### src/rtl/int2flt_seq.sv
// Purpose: sequential 16-bit two's-complement integer to IEEE-754 half-float converter on a byte-wide data memory.
// Latency: 7 cycles + leading-zero shifts from start detect to ack (6 cycles for a zero input).
// Backpressure: none; memory reads/writes are single-cycle and a start seen while busy is ignored.
//
// Ports:
//   clk, reset      - rising-edge clock, asynchronous active-low reset
//   req / ack       - conversion starts on req falling edge (IDLE only); ack pulses one cycle when done
//   dm_addr         - memory address (reads integer at IN_ADDR/IN_ADDR+1, writes result at OUT_ADDR/OUT_ADDR+1)
//   dm_wr_en        - memory write strobe, high only while writing the two result bytes
//   dm_wdata        - memory write byte
//   dm_rdata        - combinational memory read byte for the current dm_addr
module int2flt_seq #(
    parameter int AW       = 8,
    parameter int IN_ADDR  = 0,
    parameter int OUT_ADDR = 2
) (
    input  logic          clk,
    input  logic          reset,
    input  logic          req,
    output logic          ack,
    output logic [AW-1:0] dm_addr,
    output logic          dm_wr_en,
    output logic [7:0]    dm_wdata,
    input  logic [7:0]    dm_rdata
);

    localparam logic [AW-1:0] IN_HI  = AW'(IN_ADDR);
    localparam logic [AW-1:0] IN_LO  = AW'(IN_ADDR + 1);
    localparam logic [AW-1:0] OUT_HI = AW'(OUT_ADDR);
    localparam logic [AW-1:0] OUT_LO = AW'(OUT_ADDR + 1);

    typedef enum logic [3:0] {
        IDLE, RD_HI, RD_LO, ABS, NORM, ROUND, PACK, WR_HI, WR_LO, DONE
    } state_t;

    state_t      state, state_nxt;
    logic        req_q;
    logic        sign;
    logic [15:0] mag;
    logic [4:0]  exp_q;
    logic [9:0]  mant_q;
    logic [15:0] res_q;

    logic [15:0] mag_abs;
    logic        rnd_inc;
    logic [10:0] mant_sum;

    // 16-bit wrap makes -32768 come out as 0x8000, which is exactly its magnitude.
    assign mag_abs  = mag[15] ? (~mag + 16'd1) : mag;
    // Round to nearest even: guard set and either an odd lsb or any sticky bit.
    assign rnd_inc  = mag[4] & (mag[5] | (|mag[3:0]));
    assign mant_sum = {1'b0, mag[14:5]} + {10'd0, rnd_inc};

    always_ff @(posedge clk or negedge reset) begin
        if (!reset) begin
            state <= IDLE;
            req_q <= 1'b0;
        end else begin
            state <= state_nxt;
            req_q <= req;
        end
    end

    always_ff @(posedge clk or negedge reset) begin
        if (!reset) begin
            sign   <= 1'b0;
            mag    <= 16'd0;
            exp_q  <= 5'd0;
            mant_q <= 10'd0;
            res_q  <= 16'd0;
        end else begin
            case (state)
                RD_HI: mag[15:8] <= dm_rdata;
                RD_LO: mag[7:0]  <= dm_rdata;
                ABS: begin
                    sign  <= mag[15];
                    mag   <= mag_abs;
                    exp_q <= 5'd30;
                end
                NORM: begin
                    mag   <= {mag[14:0], 1'b0};
                    exp_q <= exp_q - 5'd1;
                end
                ROUND: begin
                    // Carry out of the mantissa renormalizes to 1.0 x 2^(exp+1);
                    // exp never exceeds 30 here, so no overflow to infinity.
                    if (mant_sum[10]) begin
                        mant_q <= 10'd0;
                        exp_q  <= exp_q + 5'd1;
                    end else begin
                        mant_q <= mant_sum[9:0];
                    end
                end
                PACK: res_q <= (mag == 16'd0) ? 16'd0 : {sign, exp_q, mant_q};
                default: ;
            endcase
        end
    end

    always_comb begin
        state_nxt = state;
        ack       = 1'b0;
        dm_wr_en  = 1'b0;
        dm_addr   = IN_HI;
        dm_wdata  = 8'd0;
        unique case (state)
            IDLE:  if (req_q && !req) state_nxt = RD_HI;
            RD_HI: state_nxt = RD_LO;
            RD_LO: begin
                dm_addr   = IN_LO;
                state_nxt = ABS;
            end
            ABS: begin
                // Decide on the post-abs value so NORM is only entered when a shift is due.
                if (mag_abs == 16'd0)  state_nxt = PACK;
                else if (mag_abs[15])  state_nxt = ROUND;
                else                   state_nxt = NORM;
            end
            // Every NORM cycle shifts; leave once the shifted value will be normalized.
            NORM:  if (mag[14]) state_nxt = ROUND;
            ROUND: state_nxt = PACK;
            PACK:  state_nxt = WR_HI;
            WR_HI: begin
                dm_addr   = OUT_HI;
                dm_wdata  = res_q[15:8];
                dm_wr_en  = 1'b1;
                state_nxt = WR_LO;
            end
            WR_LO: begin
                dm_addr   = OUT_LO;
                dm_wdata  = res_q[7:0];
                dm_wr_en  = 1'b1;
                state_nxt = DONE;
            end
            DONE: begin
                ack       = 1'b1;
                state_nxt = IDLE;
            end
            default: state_nxt = IDLE;
        endcase
    end

endmodule

### config.mk
export PLATFORM = ihp-sg13g2
export DESIGN_NAME = int2flt_seq
export DESIGN_NICKNAME = d
export VERILOG_FILES = /design/src/rtl/int2flt_seq.sv
export SDC_FILE = /design/constraint.sdc
export NUM_CORES = 1
export LEC_CHECK = 0
export BUFFER_PORTS_ARGS = -buffer_cell sg13g2_buf_4
export CAP_MARGIN = 15
export CORE_ASPECT_RATIO = 2
export CORE_UTILIZATION = 60
export CTS_CLUSTER_SIZE = 6
export DETAILED_ROUTE_END_ITERATION = 12
export GPL_TIMING_DRIVEN = 0
export PLACE_DENSITY = 0.81
export SLEW_MARGIN = 40
export SYNTH_ARGS = -nofsm -noshare
export SYNTH_HDL_FRONTEND = slang
export SYNTH_SLANG_ARGS = --single-unit
### constraint.sdc
create_clock -name clk -period 1.7 [get_ports clk]
set_input_delay 0.255 -clock clk [delete_from_list [all_inputs] [get_ports clk]]
set_output_delay 0.255 -clock clk [all_outputs]
set_load 0.005 [all_outputs]
### ihp-sg13g2_excerpts/config.mk
# From ihp-sg13g2/config.mk (excerpt)
# A value set with ?= is a default, which the design's own settings replace.
export DONT_USE_CELLS += \
sg13g2_lgcp_1 \
sg13g2_sighold \
sg13g2_slgcp_1 \
sg13g2_dfrbp_2
export CORE_MARGIN ?= 17.5
export PLACE_DENSITY ?= 0.65
export MIN_ROUTING_LAYER    ?= Metal2
export MAX_ROUTING_LAYER    ?= Metal5
### ihp-sg13g2_excerpts/tech.lef
# From ihp-sg13g2/lef/sg13g2_tech.lef (excerpt)
LAYER Metal1
  TYPE ROUTING ;
  DIRECTION HORIZONTAL ;
  PITCH 0.42 ;
  WIDTH 0.16 ;
END Metal1
LAYER Metal2
  TYPE ROUTING ;
  DIRECTION VERTICAL ;
  PITCH 0.48 ;
  WIDTH 0.20 ;
END Metal2
LAYER Metal3
  TYPE ROUTING ;
  DIRECTION HORIZONTAL ;
  PITCH 0.42 ;
  WIDTH 0.20 ;
END Metal3
LAYER Metal4
  TYPE ROUTING ;
  DIRECTION VERTICAL ;
  PITCH 0.48 ;
  WIDTH 0.20 ;
END Metal4
LAYER Metal5
  TYPE ROUTING ;
  DIRECTION HORIZONTAL ;
  PITCH 0.42 ;
  WIDTH 0.20 ;
END Metal5
# From ihp-sg13g2/lef/sg13g2_stdcell.lef (excerpt)
SITE CoreSite
  CLASS CORE ;
  SIZE 0.48 BY 3.78 ;
END CoreSite
### ihp-sg13g2_excerpts/setRC.tcl
# From ihp-sg13g2/setRC.tcl (excerpt)
# kohm/um and pF/um, for estimates until the routed wires are extracted.
set_layer_rc -layer Metal2 -resistance 2.53519E-03 -capacitance 1.69121E-04
set_layer_rc -layer Metal3 -resistance 1.54329E-03 -capacitance 1.82832E-04
set_layer_rc -layer Metal4 -resistance 6.31424E-04 -capacitance 1.66454E-04
set_layer_rc -layer Metal5 -resistance 6.84051E-04 -capacitance 8.57431E-05
set_wire_rc -signal -resistance 2.07259E-03 -capacitance 1.73072E-04
set_wire_rc -clock -resistance 2.48603E-03 -capacitance 1.44812E-04
### ihp-sg13g2_excerpts/cells.lib
/* Parts of the Liberty data used for synthesis and timing (excerpt, values as in the source). It
   holds, for a selection of cell families, the type with the most total area after synthesis of the
   first run. It also covers part of the worst setup path after layout of the first run. Delay
   tables are given for some arcs of that path, cut to the rows and columns near its slews and
   loads. Of an arc's conditions, only those that set its delay on the path are kept. Further tables
   are examples, with their first few index points only. Other cells, attributes and tables are
   omitted. */
/* ihp-sg13g2/lib/sg13g2_stdcell_typ_1p20V_25C.lib */
library (sg13g2_stdcell_typ_1p20V_25C) {
  delay_model : table_lookup;
  capacitive_load_unit (1,pf);
  leakage_power_unit : "1pW";
  time_unit : "1ns";
  voltage_unit : "1V";
  nom_temperature : 25;
  nom_voltage : 1.2;
  operating_conditions (sg13g2_stdcell_typ_1p20V_25C) {
    process : 1;
    temperature : 25;
    voltage : 1.2;
  }
  lu_table_template (TIMING_DELAY_7x7ds1) {
    variable_1 : input_net_transition;
    variable_2 : total_output_net_capacitance;
  }
  power_lut_template (passive_POWER_7x1ds1) {
    variable_1 : input_transition_time;
  }
  cell (sg13g2_a21o_1) {
    area : 12.7008;
    pin (X) {
      direction : "output";
      function : "((A1*A2)+B1)";
      timing () {
        related_pin : "B1";
        timing_sense : positive_unate;
        timing_type : combinational;
        when : "(A1 * !A2)";
        cell_fall (TIMING_DELAY_7x7ds1) {
          index_1 ("0.0186, 0.0966");
          index_2 ("0.001, 0.0234, 0.039");
          values ( \
            "0.0901402, 0.154753, 0.190701", \
            "0.12255, 0.187535, 0.223801" \
          );
        }
      }
    }
    pin (A1) {
      direction : "input";
      capacitance : 0.00271758;
      rise_capacitance : 0.00270998;
      fall_capacitance : 0.00272519;
    }
    pin (A2) {
      direction : "input";
      capacitance : 0.00280734;
      rise_capacitance : 0.00285139;
      fall_capacitance : 0.00276328;
    }
    pin (B1) {
      direction : "input";
      capacitance : 0.00263163;
      rise_capacitance : 0.00269596;
      fall_capacitance : 0.00256731;
    }
  }
  cell (sg13g2_a22oi_1) {
    area : 10.8486;
    cell_leakage_power : 138.865;
    pin (Y) {
      direction : "output";
      function : "!((A1*A2)+(B1*B2))";
    }
    pin (A1) {
      direction : "input";
      capacitance : 0.00310361;
      rise_capacitance : 0.00308057;
      fall_capacitance : 0.00312665;
    }
    pin (A2) {
      direction : "input";
      capacitance : 0.00309569;
      rise_capacitance : 0.00314706;
      fall_capacitance : 0.00304433;
    }
    pin (B1) {
      direction : "input";
      capacitance : 0.00303787;
      rise_capacitance : 0.00317505;
      fall_capacitance : 0.0029007;
    }
    pin (B2) {
      direction : "input";
      capacitance : 0.00301539;
      rise_capacitance : 0.00307879;
      fall_capacitance : 0.002952;
    }
  }
  cell (sg13g2_buf_1) {
    area : 7.2576;
    cell_leakage_power : 110.317;
    pin (X) {
      direction : "output";
      function : "A";
      timing () {
        related_pin : "A";
        timing_sense : positive_unate;
        timing_type : combinational;
        cell_fall (TIMING_DELAY_7x7ds1) {
          index_1 ("0.0186, 0.0966");
          index_2 ("0.0234, 0.039");
          values ( \
            "0.107891, 0.142774", \
            "0.142136, 0.177085" \
          );
        }
      }
    }
    pin (A) {
      direction : "input";
      capacitance : 0.00226339;
      rise_capacitance : 0.00229273;
      fall_capacitance : 0.00223405;
    }
  }
  cell (sg13g2_buf_2) {
    area : 9.072;
    pin (X) {
      direction : "output";
      function : "A";
      timing () {
        related_pin : "A";
        timing_sense : positive_unate;
        timing_type : combinational;
        cell_fall (TIMING_DELAY_7x7ds1) {
          index_1 ("0.0186, 0.0966, 0.174");
          index_2 ("0.001, 0.0468");
          values ( \
            "0.0610477, 0.122568", \
            "0.0973287, 0.160149", \
            "0.121182, 0.185907" \
          );
        }
      }
    }
    pin (A) {
      direction : "input";
      capacitance : 0.00261926;
      rise_capacitance : 0.002663;
      fall_capacitance : 0.00257552;
    }
  }
  cell (sg13g2_dfrbpq_1) {
    area : 48.9888;
    cell_leakage_power : 510.516;
    pin (Q) {
      direction : "output";
      function : "IQ";
      timing () {
        related_pin : "CLK";
        timing_sense : non_unate;
        timing_type : rising_edge;
        cell_fall (TIMING_DELAY_7x7ds1) {
          index_1 ("0.0186, 0.0966");
          index_2 ("0.001, 0.0234");
          values ( \
            "0.154285, 0.209118", \
            "0.191894, 0.246853" \
          );
        }
      }
    }
    pin (CLK) {
      direction : "input";
      capacitance : 0.00276968;
      rise_capacitance : 0.00296935;
      fall_capacitance : 0.00253673;
      internal_power () {
        rise_power (passive_POWER_7x1ds1) {
          index_1 ("0.0186, 0.0966, 0.174");
          values ( \
            "0.0110468, 0.0106605, 0.0106869" \
          );
        }
      }
    }
    pin (D) {
      direction : "input";
      capacitance : 0.00141962;
      rise_capacitance : 0.00140953;
      fall_capacitance : 0.00142972;
    }
    pin (RESET_B) {
      direction : "input";
      capacitance : 0.00508666;
      rise_capacitance : 0.00509659;
      fall_capacitance : 0.00507838;
    }
    ff (IQ,IQN) {
      clear : "RESET_B'";
      clocked_on : "CLK";
      next_state : "D";
    }
  }
  cell (sg13g2_nand2_1) {
    area : 7.2576;
    cell_leakage_power : 81.2456;
    pin (Y) {
      direction : "output";
      function : "!(A*B)";
    }
    pin (A) {
      direction : "input";
      capacitance : 0.00288593;
      rise_capacitance : 0.00292764;
      fall_capacitance : 0.00284422;
    }
    pin (B) {
      direction : "input";
      capacitance : 0.00297812;
      rise_capacitance : 0.00309603;
      fall_capacitance : 0.0028602;
    }
  }
  cell (sg13g2_nand4_1) {
    area : 10.8864;
    pin (Y) {
      direction : "output";
      function : "!(A*B*C*D)";
      timing () {
        related_pin : "C";
        timing_sense : negative_unate;
        timing_type : combinational;
        cell_fall (TIMING_DELAY_7x7ds1) {
          index_1 ("0.0966, 0.174, 0.3294, 0.6408");
          index_2 ("0.001, 0.0234, 0.039");
          values ( \
            "0.10484, 0.287102, 0.410026", \
            "0.122763, 0.31317, 0.436788", \
            "0.149237, 0.359991, 0.487556", \
            "0.184844, 0.43981, 0.57861" \
          );
        }
      }
    }
    pin (A) {
      direction : "input";
      capacitance : 0.00287103;
      rise_capacitance : 0.00290247;
      fall_capacitance : 0.00283958;
    }
    pin (B) {
      direction : "input";
      capacitance : 0.00301034;
      rise_capacitance : 0.00310698;
      fall_capacitance : 0.00291369;
    }
    pin (C) {
      direction : "input";
      capacitance : 0.00302907;
      rise_capacitance : 0.00313842;
      fall_capacitance : 0.00291972;
    }
    pin (D) {
      direction : "input";
      capacitance : 0.00299934;
      rise_capacitance : 0.00312127;
      fall_capacitance : 0.00287742;
    }
  }
  cell (sg13g2_nor4_2) {
    area : 21.7728;
    pin (Y) {
      direction : "output";
      function : "!(A+B+C+D)";
      timing () {
        related_pin : "C";
        timing_sense : negative_unate;
        timing_type : combinational;
        cell_rise (TIMING_DELAY_7x7ds1) {
          index_1 ("0.0186, 0.0966, 0.174, 0.3294");
          index_2 ("0.001, 0.0468");
          values ( \
            "0.0914896, 0.366506", \
            "0.115165, 0.392629", \
            "0.13108, 0.416917", \
            "0.153907, 0.466131" \
          );
        }
      }
      timing () {
        related_pin : "D";
        timing_sense : negative_unate;
        timing_type : combinational;
        cell_rise (TIMING_DELAY_7x7ds1) {
          index_1 ("0.0186, 0.0966");
          index_2 ("0.001, 0.0468, 0.078");
          values ( \
            "0.0622659, 0.339914, 0.524625", \
            "0.0865372, 0.365531, 0.550956" \
          );
        }
      }
    }
    pin (A) {
      direction : "input";
      capacitance : 0.00575888;
      rise_capacitance : 0.00569235;
      fall_capacitance : 0.0058254;
    }
    pin (B) {
      direction : "input";
      capacitance : 0.00571716;
      rise_capacitance : 0.00569981;
      fall_capacitance : 0.0057345;
    }
    pin (C) {
      direction : "input";
      capacitance : 0.00567206;
      rise_capacitance : 0.00570015;
      fall_capacitance : 0.00564397;
    }
    pin (D) {
      direction : "input";
      capacitance : 0.00553397;
      rise_capacitance : 0.00571868;
      fall_capacitance : 0.00534926;
    }
  }
  cell (sg13g2_o21ai_1) {
    area : 9.072;
    cell_leakage_power : 126.64;
    pin (Y) {
      direction : "output";
      function : "!((A1+A2)*B1)";
    }
    pin (A1) {
      direction : "input";
      capacitance : 0.00337155;
      rise_capacitance : 0.00346418;
      fall_capacitance : 0.00327892;
    }
    pin (A2) {
      direction : "input";
      capacitance : 0.0033406;
      rise_capacitance : 0.00352754;
      fall_capacitance : 0.00315366;
    }
    pin (B1) {
      direction : "input";
      capacitance : 0.00320963;
      rise_capacitance : 0.00329962;
      fall_capacitance : 0.00311964;
    }
  }
}
**Cells and area after synthesis of the first run, for the excerpt's cell types**

Cells by type:

| cell type | number | area of all instances (µm²) |
|---|---|---|
| dfrbpq_1 | 53 | 2,596.4 |
| o21ai_1 | 53 | 480.8 |
| nand2_1 | 59 | 428.2 |
| a22oi_1 | 29 | 314.6 |
| a21o_1 | 17 | 215.9 |
| buf_1 | 28 | 203.2 |
| nor4_2 | 4 | 87.1 |
| nand4_1 | 6 | 65.3 |
| buf_2 | 1 | 9.1 |
| types not in the excerpt (22) | 158 | 1,487.8 |
| all cells | 408 | 5,888.4 |

**Cell delays on the worst setup path of the routed design of the first run**

With extracted wires. A load is pins plus wire; the timer also models wire resistance, so a delay can differ from the table's value at that load.

- Kind: reg-to-reg
- Launch clock arrival: 0.2378 ns

Arc by arc:

| cell type | arc | transitions | wire delay to the input (ns) | input transition (ns) | fanout | load capacitance (pF) | cell delay (ns) |
|---|---|---|---|---|---|---|---|
| dfrbpq_1 | CLK to Q | rise to fall | 0.0000 | 0.0539 | 1 | 0.0036 | 0.1777 |
| buf_2 | A to X | fall to fall | 0.0000 | 0.0214 | 3 | 0.0165 | 0.0831 |
| buf_1 | A to X | fall to fall | 0.0001 | 0.0372 | 8 | 0.0385 | 0.1496 |
| nor4_2 | C to Y | fall to rise | 0.0002 | 0.1242 | 3 | 0.0155 | 0.2094 |
| nand4_1 | C to Y | rise to fall | 0.0002 | 0.1907 | 1 | 0.0031 | 0.1436 |
| buf_2 | A to X | fall to fall | 0.0000 | 0.1190 | 2 | 0.0161 | 0.1249 |
| nor4_2 | D to Y | fall to rise | 0.0005 | 0.0393 | 2 | 0.0226 | 0.1997 |
| buf_2 | A to X | rise to rise | 0.0002 | 0.2420 | 7 | 0.0429 | 0.2008 |
| nor3_1 | C to Y | rise to fall | 0.0006 | 0.0998 | 1 | 0.0105 | 0.0788 |
| a21o_1 | B1 to X | fall to fall | 0.0002 | 0.0697 | 1 | 0.0036 | 0.1189 |

- Arrival: 1.7265 ns
- Required time: 1.8200 ns
- Slack: 0.0934 ns

==> qor.csv, run 1 <==
stage,metric,value,unit
run_status,outcome,"complete, no violations",
global_route,antenna_found_initial,0,
setup_path,r2r-start,mag[4],
clock_network,clk_pin_slew_worst_paths,0.05,ns
finish,fillerInstances,461,
finish,fin_area,6904,um2
timing,holdWs,0.1076,ns
power,p_clk_share,8.0,%
floorplanning,num_tap_cells,0,
synth,synthCells,408,
setup_path,endpoint_kind,flip-flop,
place,numPortBuffers,22,
drt,via_per_inst,7.008,
power,p_leak,199.8,nW
clock_network,cts_tree,built,
floorplanning,coreArea,9471,um2
clock_network,cts.sinks,53,
setup_path,worst-setup-path-type,reg -> reg,
place,dp_hpwl,11230,um
timing,fin_skew,0.009043,ns
drt,antenna_left,0,
clock_network,cts-hold-fix-buffers,0,
setup_path,r2r.worst_path.cells,9,
power,ir_worst_vdd,10.23,mV
power,switching_share,34.98,%
timing,fin_crit,1.607,ns
power,switchingPower,0.001986,W
floorplanning,die_w,105.1,um
timing,worstMarginPinSlew,0.4302,ns
global_route,grt_max_degree,9,
power,power_density,822.3,nW/um2
finish,drive_above_1_share,13.79,%
timing,finalSetupViolCount,0,
synth,yosys-top-cells-area,"dfrbpq_1 (44%), o21ai_1 (8.2%), nand2_1 (7.3%)",
synth,synth_cell_type_count,31,
synth,synth_area,5890,um2
power,power,0.005677,W
setup_path,crit_path_start_kind,flip-flop,
drt,drc,0,
clock_network,cts_root_buf,buf_4,
timing,drv_fanout,0,
global_route,grt_pass1_vias,3049,
place,gp_congestion,0.5680,
hold_path,hold-path-endpoint,req_q,
timing,maxSlewViolCount,0,
clock_network,insertion_delay,0.24,ns
synth,yosysWarnings,1,
drt,routed_wl,13930,um
synth,yosys.area.top_type_share,44.09,%
global_route,grt_pass1_wl,21250,um
power,pwr-share-seq,48.3,%
synth,synthFlopType,dfrbpq_1,
clock_network,h-tree-depth,3,
global_route,grt_usage,10.87,%
synth,ys_seq_elements,53,
setup_path,r2r_slack,0.09,ns
finish,instances_no_fill,486,
setup_path,r2r_end,res_q[12],
finish,diodes,0,
hold_path,hp-class,in -> reg,
floorplanning,dieArea,18400,um2
power,p_int,0.003691,W
setup_path,path_max_fanout,8,
place,dpl_cell_area,6485,um2
floorplanning,die_h,175.1,um
synth,synth_common_cells,"nand2_1 (59), dfrbpq_1 (53), o21ai_1 (53)",
power,p_comb_share,43.6,%
synth,synth_top_area_cell,dfrbpq_1,
clock_network,clockBufferDepth,2,
floorplanning,num_rows,36,
finish,syn2layout_area_growth,17.22,%
clock_network,cts_buffers,9,
timing,period_share,94.50,%
drt,wire_per_inst,28.67,um
hold_path,hold_path_depth,1,
setup_path,cp.arrival,1.73,ns
synth,synth.avg_cell_area,14.44,um2
timing,hold_viol,0,
timing,slew_headroom,82.84,%
timing,fmax,622.4,MHz
flow_run,cap_viol_max_count,0,
drt,first_pass_iters,5,
finish,final_nets,496,
synth,seq_area_frac_synth,44.09,%
place,place_inst,468,
floorplanning,start_util,62.18,%
setup_path,critPathRequiredTime,1.82,ns
synth,yosysMostFrequentCell,nand2_1,
drt,drt_iter0_markers,358,
hold_path,hold_path.startpoint,req,
global_route,overflow,0,
drt,vias,3406,
floorplanning,ios,29,
-- cell type report --
| cell class | instances | area, um2 | share of cell area (%) |
|---|---|---|---|
| timing repair buffer | 64 | 782.0 | 11.33 |
| inverter | 31 | 168.7 | 2.444 |
| clock buffer | 9 | 130.6 | 1.892 |
| sequential | 53 | 2602 | 37.69 |
| buffer | 27 | 250.4 | 3.627 |
| tie | 6 | 43.55 | 0.6307 |
| multi-input combinational | 293 | 2910 | 42.16 |
| clock inverter | 3 | 16.33 | 0.2365 |
-- state kept, by name (all words and copies together) (netlist names) --
name	flops
exp_q	5
mag	16
mant_q	10
req_q	1
res_q	16
sign	1
state	4
-- routing by layer --
metal   routed length, um  GRT usage [%]  vias to the layer above
Metal5                  2              0                        -
Metal4               2298          2.725                        4
Metal2               7141          31.36                     1513
Metal3               4491          11.91                      275
Metal1                  -              -                     1614
-- critical path, stage by stage, from the launching register on --
cell and delay [ns]:
dfrbpq_1 0.18, buf_2 0.08, buf_1 0.15, nor4_2 0.21, nand4_1 0.14, buf_2 0.12, nor4_2 0.20, buf_2 0.20
nor3_1 0.08, a21o_1 0.12
-- stage by stage --
stage / utilization, % / setup TNS, ns / setup WS [ns]
2_1_floorplan: - / 0 / 0.2997
3_3_place_gp: 65.94 / -2.002 / -0.1514
3_5_place_dp: 68.47 / -5.221 / -0.3680
4_1_cts: 71.28 / 0 / 0.004785
5_1_grt: 72.89 / -0.1069 / -0.03199
6_report: 72.89 / 0 / 0.09343
-- power groups by stage --
| stage | Combinational [W] | Sequential [W] | Clock [W] |
|---|---|---|---|
| final | 0.00248 | 0.00274 | 0.000457 |
| after global routing | 0.00269 | 0.00279 | 0.000517 |
| after CTS | 0.00231 | 0.00271 | 0.000472 |
| after detailed placement | 0.00222 | 0.00273 | 0 |
| after global placement | 0.00202 | 0.00271 | 0 |
| after floorplan | 0.00153 | 0.00264 | 0 |
-- worst max path at each step --
stage	startpoint	to	slack, ns	cells after the start
CTS	state[3]	dm_addr[1]	0.005	9
floorplan	mag[0]	res_q[10]	0.30	5
detailed placement	mag[0]	res_q[11]	-0.37	6
global placement	mag[0]	res_q[7]	-0.15	5
finish	mag[4]	res_q[12]	0.09	9
global route	mag[4]	res_q[12]	-0.03	9
-- placed cells by master (no fill, tap or decap), types with 6 or more instances in the layout --
cell,instances
nor3_1,12
tielo,6
a22oi_1,29
a21o_1,17
nand2b_1,10
a21oi_1,21
inv_1,34
nor2b_1,6
nor2_1,14
xnor2_1,12
nand4_1,6
o21ai_1,53
nand3_1,16
buf_8,10
nand2_1,57
buf_2,7
buf_4,36
dfrbpq_1,50
buf_1,47
-- cells by family after synthesis --
family | count (synthesis) | synth area share (%)
and+or+nand+nor | 152 | 23.08
AOI/OAI and AO/OA | 124 | 21.40
buffers and inverters | 61 | 6.871
DFF | 53 | 44.09
xor gates and xnor gates | 13 | 3.205
muxes | 4 | 1.233
other | 1 | 0.1233
-- repair_timing --
| item | in CTS | in global routing |
|---|---|---|
| pin swaps | 4 | 5 |
| endpoints found under the hold margin | 0 | 0 |
| gates resized for setup | 24 | 22 |
| setup endpoints to repair | 35 | 33 |
| setup buffers | 5 | 4 |
Power figures use the tool's default switching activity.
==> run 2: changes to the inputs <==
- CORE_UTILIZATION: 60 -> 50
- PLACE_DENSITY: 0.81 -> 0.69
==> run 2 against run 1 <==
Core utilization fell by 13 points. Clock skew fell by 0.00052 ns. Sequential share of layout area fell by 0.17 points. Cell area rose by 0.32%. Final cell count rose by 0.41%. Clock-buffer cell count did not move. Die area rose by 14%. Maximum frequency fell by 0.30%. Non-clock buffer count rose by 2. Flip-flop and latch count did not move. Combinational power fell by 2%. Power rose by 3.1%. Largest cell class unchanged.
==> qor.csv, run 2 (synthesized netlist as in run 1, its figures left out) <==
stage,metric,value,unit,change
timing,fin_skew,0.008522,ns,-0.0005212 ns
place,place_inst,468,,unchanged
clock_network,clockBufferDepth,2,,unchanged
power,power_density,845.5,nW/um2,+2.8%
place,dp_hpwl,11490,um,+2.2%
setup_path,crit_path_start_kind,flip-flop,,
drt,routed_wl,14360,um,+3.0%
timing,setup_tns,0,ns,unchanged
finish,final_nets,498,,+0.40%
setup_path,critPathRequiredTime,1.44,ns,-0.38 ns
timing,finalSetupViolCount,0,,unchanged
place,numPortBuffers,22,,unchanged
floorplanning,coreArea,11540,um2,+22%
timing,hold_viol,0,,unchanged
setup_path,cp.arrival,1.36,ns,-0.37 ns
finish,postLayoutCoreUtil,60.02,%,-13 points
floorplanning,start_util,51.04,%,-11 points
power,pwr-share-seq,46.5,%,-1.8 points
drt,via_per_inst,6.822,,-2.7%
floorplanning,num_tap_cells,0,,unchanged
drt,first_pass_iters,4,,-1
clock_network,cts_buffers,9,,unchanged
hold_path,hp-class,in -> reg,,
floorplanning,die_h,188.5,um,+7.6%
drt,drt_iter0_markers,377,,+5.3%
power,ir_worst_vdd,14.46,mV,+41%
clock_network,h-tree-depth,3,,unchanged
setup_path,crit_top_cell,buf_4,,
timing,fin_crit,1.611,ns,+0.004780 ns
timing,maxSlewViolCount,0,,unchanged
global_route,grt_pass1_vias,3113,,+2.1%
timing,period_share,94.79,%,+0.28 points
setup_path,slowest_stage,dfrbpq_1,,
timing,worstMarginPinSlew,0.4061,ns,-0.02413 ns
global_route,grt_max_degree,9,,unchanged
finish,fillerInstances,650,,+41%
setup_path,worst-setup-path-type,reg -> out,,
finish,final_common_cell,nand2_1,,
global_route,overflow,0,,unchanged
finish,drive_above_1_share,13.32,%,-0.47 points
setup_path,path_max_fanout,8,,unchanged
finish,most-common-layout-cells,"nand2_1 (57), o21ai_1 (53), dfrbpq_1 (52)",,
finish,syn2layout_area_growth,17.59,%,
timing,fmax,620.6,MHz,-0.30%
drt,wire_per_inst,29.42,um,+2.6%
flow_run,cap_viol_max_count,0,,unchanged
run_status,outcome,"complete, no violations",,
timing,rsz0062_at_grt,no,,
floorplanning,ios,29,,unchanged
drt,drc,0,,unchanged
timing,drv_fanout,0,,unchanged
setup_path,max_stage_delay,0.18,ns,-0.03 ns
clock_network,cts_root_buf,buf_8,,
power,p_clk_share,12.1,%,+4.1 points
power,switching_share,34.64,%,-0.34 points
clock_network,insertion_delay,0.18,ns,-0.06 ns
setup_path,cp_cell_sequence,buf_1 > buf_4 > buf_2 > buf_4 > nand2_2 > nor2_2 > buf_8 > or2_1 > buf_1 > buf_4,,
clock_network,cts-hold-fix-buffers,0,,unchanged
clock_network,cts_tree,built,,
clock_network,cts.sinks,53,,unchanged
floorplanning,num_rows,40,,+11%
floorplanning,dieArea,21060,um2,+14%
finish,diodes,0,,unchanged
power,switchingPower,0.002029,W,+2.1%
setup_path,endpoint_kind,output pin,,
power,p_comb_share,41.4,%,-2.2 points
finish,instances_no_fill,488,,+0.41%
global_route,antenna_found_initial,0,,unchanged
timing,slew_headroom,83.80,%,+0.96 points
floorplanning,die_w,111.7,um,+6.4%
global_route,grt_pass1_wl,21860,um,+2.8%
drt,vias,3329,,-2.3%
clock_network,clk_pin_slew_worst_paths,0.03,ns,-0.02 ns
finish,reg.largest.list,"mag: 16 flops, res_q: 16 flops, mant_q: 10 flops",,
power,p_int,0.003827,W,+3.7%
place,gp_congestion,0.5300,,-6.7%
global_route,grt_usage,9.720,%,-1.2 points
drt,antenna_left,0,,unchanged
power,p_leak,322.5,nW,+61%
[run 2: cell count changes in the layout (fill, tap and decap cells not counted), moves of 2 or more]
cell / previous run / this run
dfrbpq_2: 3 / 1
buf_8: 10 / 13
buf_1: 47 / 50
dfrbpq_1: 50 / 52
buf_2: 7 / 10
buf_4: 36 / 29
[run 2: metrics by stage]
step	worst slack [ns]	hold slack (ns)	area [um2]	power (W)
after floorplan	0.2997	0.2625	5926	0.004162
after global placement	-0.1721	0.2725	6245	0.004757
after detailed placement	-0.4302	0.2784	6485	0.004962
after CTS	-0.007155	0.1565	6811	0.005721
after global routing	0.005383	0.1482	6926	0.006187
final	0.08865	0.1682	6926	0.005856
[run 2: power by group through the flow]
stage / Sequential [W] / Combinational, W / Clock, W
6_report: 0.00272 / 0.00242 / 0.000708
3_3_place_gp: 0.00271 / 0.00204 / 0
5_1_grt: 0.00277 / 0.00266 / 0.000759
2_1_floorplan: 0.00264 / 0.00153 / 0
3_5_place_dp: 0.00273 / 0.00224 / 0
4_1_cts: 0.00271 / 0.00229 / 0.000716
[run 2: worst paths after layout]
| check | depth (start not counted) | to | slack [ns] | start |
|---|---|---|---|---|
| worst max register to register | 7 | exp_q[1] | 0.10 | mag[4] |
| worst max-delay path | 10 | dm_addr[1] | 0.09 | state[1] |
| worst min register to register | 2 | mant_q[7] | 0.28 | mant_q[7] |
| min in group asynchronous | 3 | mag[3] | 0.62 | reset |
| worst min-delay path | 1 | req_q | 0.17 | req |
| max in group asynchronous | 4 | mant_q[3] | 0.71 | reset |
[run 2: layer usage]
metal	wire length (um)	track usage (%)	vias to the layer above	part of all wire, %
Metal5	6	0	-	0.042
Metal4	1763	1.926	6	12
Metal3	4668	10.79	182	33
Metal2	7916	28.40	1521	55
Metal1	-	-	1620	-
[run 2: area by class of cell]
type	count	area, um2	area share [%]
plain buffers	29	235.9	3.406
clock buffers	9	212.3	3.065
clock inverters	3	16.33	0.2358
inverters	31	168.7	2.436
multi-input cells	293	2918	42.13
flip-flops and latches	53	2598	37.52
tie cells	6	43.55	0.6288
repair buffers	64	733.0	10.58
[run 2: critical path, delay by kind of cell, from the launching register on]
family | cells | cell delay [ns]
buffers and inverters | 7 | 0.72
and+or+nand+nor | 3 | 0.27
DFF | 1 | 0.18
[run 2: timing repair]
item,CTS,global route
pin swaps,4,5
setup endpoints to repair,37,35
hold endpoints to repair,0,0
setup buffers,6,3
gates resized for setup,17,21
==> run 3: changes to the inputs <==
- CELL_PAD_IN_SITES_DETAIL_PLACEMENT: default -> 1
- CELL_PAD_IN_SITES_GLOBAL_PLACEMENT: default -> 1
- CORE_UTILIZATION: 50 -> 47
- PLACE_DENSITY: 0.69 -> 0.8
==> run 3 against run 2 <==
Cell area barely moved. Sequential power hardly changed. Combinational power is 2% higher. Die area rose by 4.8%. Highest routed layer unchanged. Power rose by 1.4%. Largest power group unchanged. Global-route usage increased by 0.49 points. Maximum frequency is 0.42% lower. Register-to-register slack gained 0.02 ns. Clock skew down 0.0011 ns.
==> qor.csv, run 3 (synthesized netlist as in run 1, its figures left out) <==
stage,metric,value,unit,change
drt,via_per_inst,6.990,,+2.5%
power,power_density,856.8,nW/um2,+1.3%
timing,fin_skew,0.007375,ns,-0.001147 ns
drt,antenna_left,0,,unchanged
finish,drive_above_1_share,12.94,%,-0.38 points
run_status,outcome,"complete, no violations",,
power,power,0.005937,W,+1.4%
floorplanning,coreArea,12200,um2,+5.7%
finish,instances_no_fill,487,,-0.20%
setup_path,endpoint_kind,output pin,,
clock_network,h-tree-depth,3,,unchanged
clock_network,cts_tree,built,,
floorplanning,die_w,114.2,um,+2.2%
timing,slew_headroom,79.46,%,-4.3 points
floorplanning,num_tap_cells,0,,unchanged
finish,final_common_cell,nand2_1,,
timing,holdWs,0.1638,ns,-0.004457 ns
flow_run,cap_viol_max_count,0,,unchanged
timing,fmax,618.0,MHz,-0.42%
finish,most-common-layout-cells,"nand2_1 (57), o21ai_1 (53), dfrbpq_1 (53)",,
setup_path,path_max_fanout,8,,unchanged
global_route,overflow,0,,unchanged
timing,period_share,95.19,%,+0.40 points
finish,final_nets,497,,-0.20%
timing,worstMarginPinSlew,0.5150,ns,+0.1089 ns
clock_network,cts_root_buf,buf_8,,
drt,first_pass_iters,4,,unchanged
power,ir_worst_vdd,11.41,mV,-21%
finish,postLayoutCoreUtil,56.80,%,-3.2 points
clock_network,insertion_delay,0.18,ns,about the same
place,dpl_cell_area,6477,um2,-0.11%
timing,hold_viol,0,,unchanged
drt,wire_per_inst,32.40,um,+10%
finish,reg.largest.list,"mag: 16 flops, res_q: 16 flops, mant_q: 10 flops",,
finish,fin_area,6929,um2,about the same
floorplanning,num_rows,41,,+2.5%
place,dp_hpwl,12590,um,+9.6%
setup_path,critPathRequiredTime,1.44,ns,about the same
place,numPortBuffers,22,,unchanged
drt,routed_wl,15780,um,+9.9%
clock_network,clk_pin_slew_worst_paths,0.04,ns,about the same
clock_network,cts-hold-fix-buffers,0,,unchanged
power,p_leak,315.7,nW,-2.1%
timing,finalSetupViolCount,0,,unchanged
floorplanning,start_util,48.27,%,-2.8 points
floorplanning,dieArea,22070,um2,+4.8%
drt,drt_iter0_markers,322,,-15%
floorplanning,ios,29,,unchanged
timing,rsz0062_at_grt,no,,
global_route,grt_usage,10.21,%,+0.49 points
place,place_inst,467,,-0.21%
timing,maxSlewViolCount,0,,unchanged
global_route,grt_pass1_vias,3299,,+6.0%
setup_path,worst-setup-path-type,reg -> out,,
drt,drc,0,,unchanged
hold_path,hp-class,in -> reg,,
timing,fin_crit,1.618,ns,+0.006803 ns
finish,syn2layout_area_growth,17.65,%,about the same
global_route,grt_max_degree,9,,unchanged
global_route,grt_pass1_wl,23960,um,+9.6%
clock_network,cts_buffers,9,,unchanged
finish,diodes,0,,unchanged
floorplanning,die_h,193.3,um,+2.6%
place,gp_congestion,0.5066,,-4.4%
clock_network,cts.sinks,53,,unchanged
drt,vias,3404,,+2.3%
timing,drv_fanout,0,,unchanged
setup_path,cp.arrival,1.36,ns,about the same
setup_path,crit_path_start_kind,flip-flop,,
global_route,antenna_found_initial,0,,unchanged
clock_network,clockBufferDepth,2,,unchanged
-- run 3: cell count changes in the layout (fill, tap and decap cells not counted), sizes merged --
cell and delta:
buf -1
-- run 3: repair_timing --
item | CTS | global route
endpoints found under the setup margin | 38 | 32
gates resized for setup | 22 | 16
pin swaps | 4 | 3
setup buffers | 5 | 6
-- run 3: where the power goes --
part / switching (W) / total [W] / internal [W]
Combinational: 0.00150 / 0.00248 / 0.000984
Clock: 0.000318 / 0.000713 / 0.000395
Sequential: 0.000292 / 0.00274 / 0.00245
Total: 0.00211 / 0.00594 / 0.00383
-- run 3: through the flow --
step / setup slack (ns) / setup TNS (ns)
5_1_grt: 0.0006650 / 0
3_3_place_gp: -0.2224 / -3.335
6_report: 0.08185 / 0
3_5_place_dp: -0.4996 / -8.249
4_1_cts: 0.009392 / 0
2_1_floorplan: 0.2997 / 0
-- run 3: path summary, 6_finish.rpt --
| check | cells past startpoint | to | slack (ns) | from |
|---|---|---|---|---|
| max in group asynchronous | 3 | res_q[15] | 0.87 | reset |
| worst min register to register | 2 | res_q[3] | 0.28 | res_q[3] |
| min in group asynchronous | 2 | mag[3] | 0.46 | reset |
| worst max register to register | 5 | mag[4] | 0.12 | mag[15] |
| worst max-delay path | 9 | dm_addr[1] | 0.08 | state[2] |
| worst min-delay path | 1 | req_q | 0.16 | req |
-- run 3: area by class of cell --
class                   count  area, um2
flip-flops and latches     53       2596
multi-input cells         293       2910
tie cells                   6      43.55
repair buffers             65      762.0
fillers                   865       5271
plain buffers              27      219.5
clock buffers               9      212.3
inverters                  31      168.7
clock inverters             3      16.33
-- run 3: per-layer routing --
metal   wire, um  up-vias  GRT usage (%)  share of wire, %
Metal4      1759        5          2.275                11
Metal3      5030      183          11.23                32
Metal2      8969     1600          29.55                57
Metal5        17        -              0              0.11
Metal1         -     1616              -                 -
-- run 3: critical path, stage by stage (launching register included) --
cell      delay (ns)
dfrbpq_1        0.21
buf_2           0.11
buf_4           0.10
buf_1           0.11
buf_4           0.12
nor4_2          0.12
buf_4           0.16
or2_1           0.09
buf_1           0.07
buf_4           0.08
